<file path="config.mk">
export PLATFORM = ihp-sg13g2
export DESIGN_NAME = hazard_forward_unit
export DESIGN_NICKNAME = d
export VERILOG_FILES = /design/src/rtl/hazard_forward_unit.sv
export SDC_FILE = /design/constraint.sdc
export NUM_CORES = 1
export LEC_CHECK = 0
export ABC_AREA = 1
export BUFFER_PORTS_ARGS = -buffer_cell sg13g2_buf_2
export CORE_ASPECT_RATIO = 1.1
export CORE_MARGIN = 18
export CORE_UTILIZATION = 25
export DETAILED_ROUTE_END_ITERATION = 7
export PLACE_DENSITY = 0.52
export RECOVER_POWER = 50
export SKIP_LAST_GASP = 1
export SLEW_MARGIN = 20
export SYNTH_ARGS = -nofsm -noshare
export SYNTH_HDL_FRONTEND = slang
export SYNTH_SLANG_ARGS = --single-unit
</file>
<file path="constraint.sdc">
create_clock -name clk -period 3.5 [get_ports clk]
set_clock_uncertainty 0.05 [all_clocks]
set_input_delay 0.35 -clock clk [delete_from_list [all_inputs] [get_ports clk]]
set_output_delay 0.35 -clock clk [all_outputs]
set_load 0.1 [all_outputs]
</file>
<file path="src/rtl/hazard_forward_unit.sv">
// ID-stage hazard and forwarding controller: a three-stage destination scoreboard
// drives operand forward selects, a load-use stall and a saturating stall counter.
module hazard_forward_unit #(
    parameter int CNT_W = 16
) (
    input  logic             clk,
    input  logic             reset,
    input  logic             valid_ID,
    input  logic [2:0]       Ra_ID,
    input  logic [2:0]       Rb_ID,
    input  logic             useA_ID,
    input  logic             useB_ID,
    input  logic [2:0]       Rd_ID,
    input  logic             RegWr_ID,
    input  logic             MemRd_ID,
    output logic [1:0]       ForwardA,
    output logic [1:0]       ForwardB,
    output logic             stall,
    output logic [CNT_W-1:0] stall_count
);

    logic [2:0]       ex_rd_q, ex_rd_d, mem_rd_q, mem_rd_d, wb_rd_q, wb_rd_d;
    logic             ex_wr_q, ex_wr_d, mem_wr_q, mem_wr_d, wb_wr_q, wb_wr_d;
    logic             ex_ld_q, ex_ld_d;
    logic [CNT_W-1:0] stall_count_q, stall_count_d;

    logic [1:0][2:0]  src;
    logic [1:0]       use_en;
    logic [1:0]       ex_hit, mem_hit, wb_hit;
    logic [1:0][1:0]  fwd_sel;

    assign src    = {Rb_ID, Ra_ID};
    assign use_en = {useB_ID, useA_ID};

    // Index 0 is operand A, index 1 is operand B; r0 never matches any stage.
    generate
        for (genvar gi = 0; gi < 2; gi++) begin : g_operand
            assign ex_hit[gi]  = use_en[gi] && (src[gi] != 3'd0) && ex_wr_q  && (ex_rd_q  == src[gi]);
            assign mem_hit[gi] = use_en[gi] && (src[gi] != 3'd0) && mem_wr_q && (mem_rd_q == src[gi]);
            assign wb_hit[gi]  = use_en[gi] && (src[gi] != 3'd0) && wb_wr_q  && (wb_rd_q  == src[gi]);
            assign fwd_sel[gi] = ex_hit[gi]  ? 2'd1 :
                                 mem_hit[gi] ? 2'd2 :
                                 wb_hit[gi]  ? 2'd3 : 2'd0;
        end
    endgenerate

    assign ForwardA    = fwd_sel[0];
    assign ForwardB    = fwd_sel[1];
    assign stall       = valid_ID && ex_ld_q && (ex_hit != 2'b00);
    assign stall_count = stall_count_q;

    always_comb begin
        wb_rd_d       = mem_rd_q;
        wb_wr_d       = mem_wr_q;
        mem_rd_d      = ex_rd_q;
        mem_wr_d      = ex_wr_q;
        ex_rd_d       = 3'd0;
        ex_wr_d       = 1'b0;
        ex_ld_d       = 1'b0;
        stall_count_d = stall_count_q;
        // A stalled or squashed ID instruction enters EX as a bubble.
        if (!stall) begin
            ex_rd_d = Rd_ID;
            ex_wr_d = RegWr_ID && valid_ID;
            ex_ld_d = MemRd_ID && valid_ID;
        end
        if (stall && !(&stall_count_q)) begin
            stall_count_d = stall_count_q + CNT_W'(1);
        end
    end

    always_ff @(posedge clk) begin
        if (reset) begin
            ex_rd_q       <= 3'd0;
            ex_wr_q       <= 1'b0;
            ex_ld_q       <= 1'b0;
            mem_rd_q      <= 3'd0;
            mem_wr_q      <= 1'b0;
            wb_rd_q       <= 3'd0;
            wb_wr_q       <= 1'b0;
            stall_count_q <= '0;
        end else begin
            ex_rd_q       <= ex_rd_d;
            ex_wr_q       <= ex_wr_d;
            ex_ld_q       <= ex_ld_d;
            mem_rd_q      <= mem_rd_d;
            mem_wr_q      <= mem_wr_d;
            wb_rd_q       <= wb_rd_d;
            wb_wr_q       <= wb_wr_d;
            stall_count_q <= stall_count_d;
        end
    end

endmodule

</file>
==> impl_metrics.env, run 1 <==
export IMPL_worstHoldPathType="in2reg"
export IMPL_ys_warnings_count=1
export IMPL_via_per_inst=4.92
export IMPL_drc_errors=0
export IMPL_cp_num_buf_inv=2
export IMPL_fin_crit_sh_pct=58.3
export IMPL_wl_per_cell_um=20.3
export IMPL_r2r_start="stall_count[0]"
export IMPL_synth_top_cell_by_area="dfrbpq_1"
export IMPL_core_um2=11900
export IMPL_cp_top_family="simple AND/OR/NAND/NOR gates"
export IMPL_reg2reg_to="stall_count[0]"
export IMPL_portBuffers=36
export IMPL_peakVddDrop_uv=948
export IMPL_startpoint_type="flip-flop"
export IMPL_critical_path_max_stage_delay_ns=0.24
export IMPL_postLayoutCoreUtil_pct=30.5
export IMPL_syn_area_um2=3030
export IMPL_slowest_stage="dfrbpq_1"
export IMPL_crit_top_cell="nand3_1"
export IMPL_finalWorstSetupSlack_ns=1.46
export IMPL_power_uw=672
export IMPL_die_w_um=141
export IMPL_maxCapViolations=0
export IMPL_p_clk_share_pct=27.0
export IMPL_power_net_switching_uw=107
export IMPL_ant_nets=0
export IMPL_grt_use_total_pct=3.93
export IMPL_crit_chain="nand3_1, nor3_2, nand4_1, nor2_2, nand3_1, nor3_2, nand3_1, buf_1, buf_1, nand3_1, nand2_1, nor2_1"
export IMPL_metal3_wirelength_um=2390
export IMPL_p_sw_share_pct=15.9
export IMPL_grt_pass1_wl_um=9150
export IMPL_internal_power_uw=564
export IMPL_finalSetupViolations=0
export IMPL_antenna_found_initial=0
export IMPL_numCtsBuffers=9
export IMPL_wl_metal4_um=76
export IMPL_p_seq_share_pct=68.0
export IMPL_path_clk_slew_ns=0.04
export IMPL_root_buffer="buf_4"
export IMPL_crit_required_ns=3.54
export IMPL_hp_start="Rd_ID[0]"
export IMPL_power_density_nw_per_um2=186
export IMPL_rsz0062_at_grt="no"
export IMPL_worst_slew_pin_slew_ns=0.434
export IMPL_drt_metal2_wl_um=3340
export IMPL_cts_tree="built"
export IMPL_hold_buffers=0
export IMPL_cts_resized_gates=0
export IMPL_hold_depth=2
export IMPL_synth_main_ff_cell="dfrbpq_1"
export IMPL_yosysSeqAreaShare_pct=46.9
export IMPL_leakage_uw=0.518
export IMPL_postCtsSetupBuffers=0
export IMPL_grt_pass1_vias=1442
export IMPL_initialDrtViolationCount=62
export IMPL_slew_headroom_pct=82.7
export IMPL_rows=30
export IMPL_hold_violations=0
export IMPL_grt_max_degree=9
export IMPL_r2r_cells=12
export IMPL_run_status="completed"
export IMPL_power_frac_comb_pct=5.0
export IMPL_layout_common_cells="34 x inv_1, 29 x dfrbpq_1, 29 x tiehi"
export IMPL_r2r_setup_slack_ns=1.46
export IMPL_io_pins=37
export IMPL_ys_top_cells_by_area="dfrbpq_1 47%, nand2_1 5.7%, inv_1 5.6%"
export IMPL_cts_buffer_depth=2
export IMPL_dr_pass1_iters=4
export IMPL_report_final_slew_viol_count=0
export IMPL_layout_drive_gt1_share_pct=10.8
export IMPL_htreeDepth=3
export IMPL_yosysTopAreaCellShare_pct=46.9
export IMPL_syn_inst=208
export IMPL_grt_ovfl_total=0
export IMPL_clock_latency_ns=0.22
export IMPL_fin_crit_ns=2.04
export IMPL_vias=1406
export IMPL_synth_cell_types=25
export IMPL_final_nets=301
export IMPL_wirelength_um=5810
export IMPL_start_util_pct=25.6
export IMPL_die_h_um=152
export IMPL_path_max_fanout=8
export IMPL_place_congestion=0.503
export IMPL_crit_start="stall_count[0]"
export IMPL_final_common_cell="inv_1"
export IMPL_avgSynthCellArea_um2=14.6
export IMPL_tapCellCount=0
export IMPL_antenna_cells=0
export IMPL_end_kind="flip-flop"
export IMPL_area_growth_pct=19.4
export IMPL_place_ws_ns=1.47
export IMPL_post_dp_hpwl_um=4750
export IMPL_arrival_ns=2.08
export IMPL_min_to="ex_rd_q[0]"
export IMPL_die_area_um2=21400
export IMPL_cts_sinks=29
export IMPL_drv_fanout=0
export IMPL_criticalPathCategory="reg2reg"
export IMPL_setup_tns_ns=0
export IMPL_fmax_mhz=490
export IMPL_synth_seq_cells=29
synth_stat cells (2+ instances only):
master and number:
a21oi_1 16, and2_1 2, buf_1 2, buf_4 2, dfrbpq_1 29, inv_1 31, nand2_1 24, nand2b_1 2
nand3_1 15, nand4_1 5, nor2_1 23, nor2b_1 15, nor3_1 12, nor3_2 2, nor4_1 2, o21ai_1 3
xnor2_1 6, xor2_1 10
metal layers:
metal | share of wire (%) | track usage [%]
Metal4 | 1.3 | 0
Metal5 | 0 | 0
Metal3 | 41 | 5.83
Metal2 | 57 | 10.4
area by class of cell:
cell class              count  area, µm²
flip-flops and latches     29       1420
multi-input cells         141       1320
fillers                   837       8240
clock buffers               9        131
clock inverters             3       16.3
tie cells                  29        210
inverters                  31        169
repair buffers             44        352
worst reg2reg max path: cells and delay by family, from the launching register on:
family	cells	stage delay, ns
and+or+nand+nor	10	1.25
buffers and inverters	2	0.37
DFF	1	0.24
cell families after synthesis:
family                 count (synthesis)  share of synthesized area [%]
AND/OR/NAND/NOR                      104                           29.4
flip-flops                            29                           46.9
buffers and inverters                 37                           9.28
AO/OA/AOI/OAI                         21                           6.58
other                                  1                          0.239
XOR/XNOR                              16                           7.66
through the flow:
| stage | instances | cell area (µm²) | hold WS [ns] |
|---|---|---|---|
| 3_3_place_gp | 274 | 3510 | 0.244 |
| 5_1_grt | 286 | 3620 | 0.209 |
| 4_1_cts | 286 | 3650 | 0.224 |
| 6_report | 286 | 3620 | 0.236 |
| 2_1_floorplan | 236 | 3240 | 0.209 |
| 3_5_place_dp | 274 | 3510 | 0.241 |
worst max-delay path by stage:
stage,endpoint,slack [ns],cells after the start
after floorplan,stall_count[0],1.56,12
after global placement,stall_count[3],1.48,13
after detailed placement,stall_count[3],1.47,13
after CTS,stall_count[0],1.44,12
after global routing,stall_count[4],1.23,12
final,stall_count[0],1.46,12
sequential cells by signal, summed over array words and instances (netlist names):
name         cells
wb_rd_q          3
ex_ld_q          1
mem_rd_q         3
stall_count     16
ex_rd_q          3
mem_wr_q         1
ex_wr_q          1
wb_wr_q          1
power by group through the flow:
stage	clock, µW	sequential [µW]	combinational, µW
2_1_floorplan	0	461	21.7
3_3_place_gp	0	462	33.3
3_5_place_dp	0	462	33.6
4_1_cts	190	457	33.7
5_1_grt	208	457	37.9
6_report	181	457	33.7
Note: power is estimated with default switching activity, not from simulation.
==> inputs of run 2 (changes only) <==
--- a/config.mk
+++ b/config.mk
@@ -5,7 +5,7 @@
 export SDC_FILE = /design/constraint.sdc
 export NUM_CORES = 1
 export LEC_CHECK = 0
-export ABC_AREA = 1
+export ABC_AREA = 0
 export BUFFER_PORTS_ARGS = -buffer_cell sg13g2_buf_2
 export CORE_ASPECT_RATIO = 1.1
 export CORE_MARGIN = 18
==> constraint.sdc (replaced) <==
create_clock -name clk -period 2.1 [get_ports clk]
set_clock_uncertainty 0.05 [all_clocks]
set_input_delay 0.21 -clock clk [delete_from_list [all_inputs] [get_ports clk]]
set_output_delay 0.21 -clock clk [all_outputs]
set_load 0.1 [all_outputs]
==> run 2 against run 1 <==
  * Cell area grew 4.0%
  * Flip-flop and latch count unchanged
  * Largest power group unchanged
  * Largest cell class is now multi-input combinational cells
  * Total power up 67%
==> impl_metrics.env, run 2 <==
export IMPL_cts_resized_gates=0
export IMPL_rows=30
export IMPL_wirelength_um=5770
export IMPL_r2r_cells=7
export IMPL_cts_buffer_depth=2
export IMPL_arrival_ns=1.25
export IMPL_die_w_um=143
export IMPL_criticalPathCategory="reg2out"
export IMPL_slowest_stage="buf_2"
export IMPL_htreeDepth=3
export IMPL_dr_max_layer_used="Metal4"
export IMPL_grt_pass1_wl_um=9270
export IMPL_drv_fanout=0
export IMPL_report_final_slew_viol_count=0
export IMPL_fin_crit_sh_pct=72.0
export IMPL_cp_top_family="simple AND/OR/NAND/NOR gates"
export IMPL_area_growth_pct=20.6
export IMPL_synth_seq_cells=29
export IMPL_reg2reg_to="stall_count[1]"
export IMPL_maxCapViolations=0
export IMPL_initialDrtViolationCount=39
export IMPL_grt_pass1_vias=1480
export IMPL_path_clk_slew_ns=0.04
export IMPL_hold_buffers=0
export IMPL_ys_top_cells_by_count="29 x dfrbpq_1, 19 x nor2b_1, 18 x nor2_1"
export IMPL_layout_common_cells="29 x dfrbpq_1, 29 x tiehi, 25 x buf_1"
export IMPL_fmax_mhz=662
export IMPL_finalSetupViolations=0
export IMPL_final_nets=284
export IMPL_leakage_uw=0.523
export IMPL_avgSynthCellArea_um2=16.3
export IMPL_tapCellCount=0
export IMPL_drc_errors=0
export IMPL_min_to="ex_rd_q[1]"
export IMPL_via_per_inst=5.26
export IMPL_antenna_cells=0
export IMPL_worstHoldPathType="in2reg"
export IMPL_ys_warnings_count=1
export IMPL_syn_inst=192
export IMPL_vias=1415
export IMPL_place_congestion=0.481
export IMPL_synth_cell_types=32
export IMPL_clock_latency_ns=0.22
export IMPL_rsz0062_at_grt="no"
export IMPL_crit_required_ns=1.84
export IMPL_cts_sinks=29
export IMPL_place_ws_ns=0.648
export IMPL_largest_register_ffs=16
export IMPL_core_um2=12000
export IMPL_n_fill_cell=827
export IMPL_io_pins=37
export IMPL_die_area_um2=21900
export IMPL_layout_drive_gt1_share_pct=13.8
export IMPL_drt_metal2_wl_um=3270
export IMPL_power_uw=1120
export IMPL_path_max_fanout=3
export IMPL_power_density_nw_per_um2=298
export IMPL_hold_violations=0
export IMPL_slew_headroom_pct=82.8
export IMPL_setup_tns_ns=0
export IMPL_numCtsBuffers=9
export IMPL_critical_path_max_stage_delay_ns=0.26
export IMPL_synth_top_cell_by_area="dfrbpq_1"
export IMPL_yosysTopAreaCellShare_pct=45.5
export IMPL_synth_main_ff_cell="dfrbpq_1"
export IMPL_r2r_start="ex_rd_q[0]"
export IMPL_finalWorstSetupSlack_ns=0.589
export IMPL_startpoint_type="flip-flop"
export IMPL_hold_depth=3
export IMPL_antenna_found_initial=0
export IMPL_portBuffers=36
export IMPL_end_kind="output port"
export IMPL_dr_pass1_iters=4
export IMPL_wl_metal4_um=45
export IMPL_worst_slew_pin_slew_ns=0.432
export IMPL_postCtsSetupBuffers=0
export IMPL_root_buffer="buf_4"
export IMPL_post_dp_hpwl_um=4610
export IMPL_ant_nets=0
export IMPL_ys_top_cells_by_area="dfrbpq_1 45%, xnor2_1 6.5%, mux2_1 5.8%"
export IMPL_cts_tree="built"
export IMPL_syn_area_um2=3120
export IMPL_cp_num_buf_inv=1
export IMPL_hp_start="Rd_ID[1]"
export IMPL_peakVddDrop_uv=2150
export IMPL_metal3_wirelength_um=2460
export IMPL_grt_max_degree=9
export IMPL_start_util_pct=26.0
export IMPL_wl_per_cell_um=21.5
export IMPL_grt_ovfl_total=0
export IMPL_fin_crit_ns=1.51
export IMPL_yosysSeqAreaShare_pct=45.5
export IMPL_crit_chain="xnor2_1, and4_1, nand2b_1, a21oi_1, buf_2"
export IMPL_run_status="completed"
export IMPL_die_h_um=153
export IMPL_r2r_setup_slack_ns=0.71
export IMPL_yosysMostFrequentCell="dfrbpq_1"
export IMPL_grt_use_total_pct=3.85
[run 2: cells by family after synthesis]
logic type / count (synthesis) / share of synthesized area (%)
buf+inv: 21 / 4.41
mux: 10 / 5.81
compound gates: 18 / 5.46
other cells: 1 / 0.232
xor+xnor: 18 / 8.36
flops: 29 / 45.5
simple gates: 95 / 30.3
[run 2: layer usage]
| layer | vias up | global-route usage, % |
|---|---|---|
| Metal1 | 794 | - |
| Metal2 | 612 | 9.95 |
| Metal3 | 9 | 5.84 |
| Metal4 | 0 | 0 |
| Metal5 | - | 0 |
[run 2: how the worst max path moves through the flow]
stage	to	depth (start not counted)	slack, ns	from
CTS	stall	5	0.55	ex_rd_q[0]
detailed placement	stall_count[1]	8	0.65	Ra_ID[0]
global route	stall	5	0.49	ex_rd_q[0]
floorplan	stall_count[4]	5	0.44	ex_rd_q[1]
global placement	stall_count[7]	7	0.68	Ra_ID[1]
finish	stall	5	0.59	ex_rd_q[0]
[run 2: metrics by stage]
stage               cell area [µm²]  hold slack, ns  cells  utilization, %
CTS                            3800          0.0756    269            31.6
global route                   3770          0.0699    269            31.3
detailed placement             3650           0.237    257            30.3
floorplan                      3330           0.214    220               -
global placement               3650           0.240    257            30.3
finish                         3770          0.0860    269            31.3
[run 2: layout make-up]
cell class              instances  area, µm²  area share, %
tie cells                      29        210           5.59
clock inverters                 3       16.3          0.434
clock buffers                   9        131           3.47
inverters                      14       76.2           2.02
repair buffers                 44        354           9.39
flip-flops and latches         29       1420           37.7
multi-input cells             141       1560           41.4
[run 2: worst min-delay path: stages]
cell	delay [ns]
buf_2	0.06
inv_1	0.03
nor2_1	0.03
[run 2: power breakdown]
part           total [µW]  switching (µW)  internal (µW)
clock network         302             141            161
logic                58.4            32.6           25.8
registers             761            5.05            756
total                1120             179            942
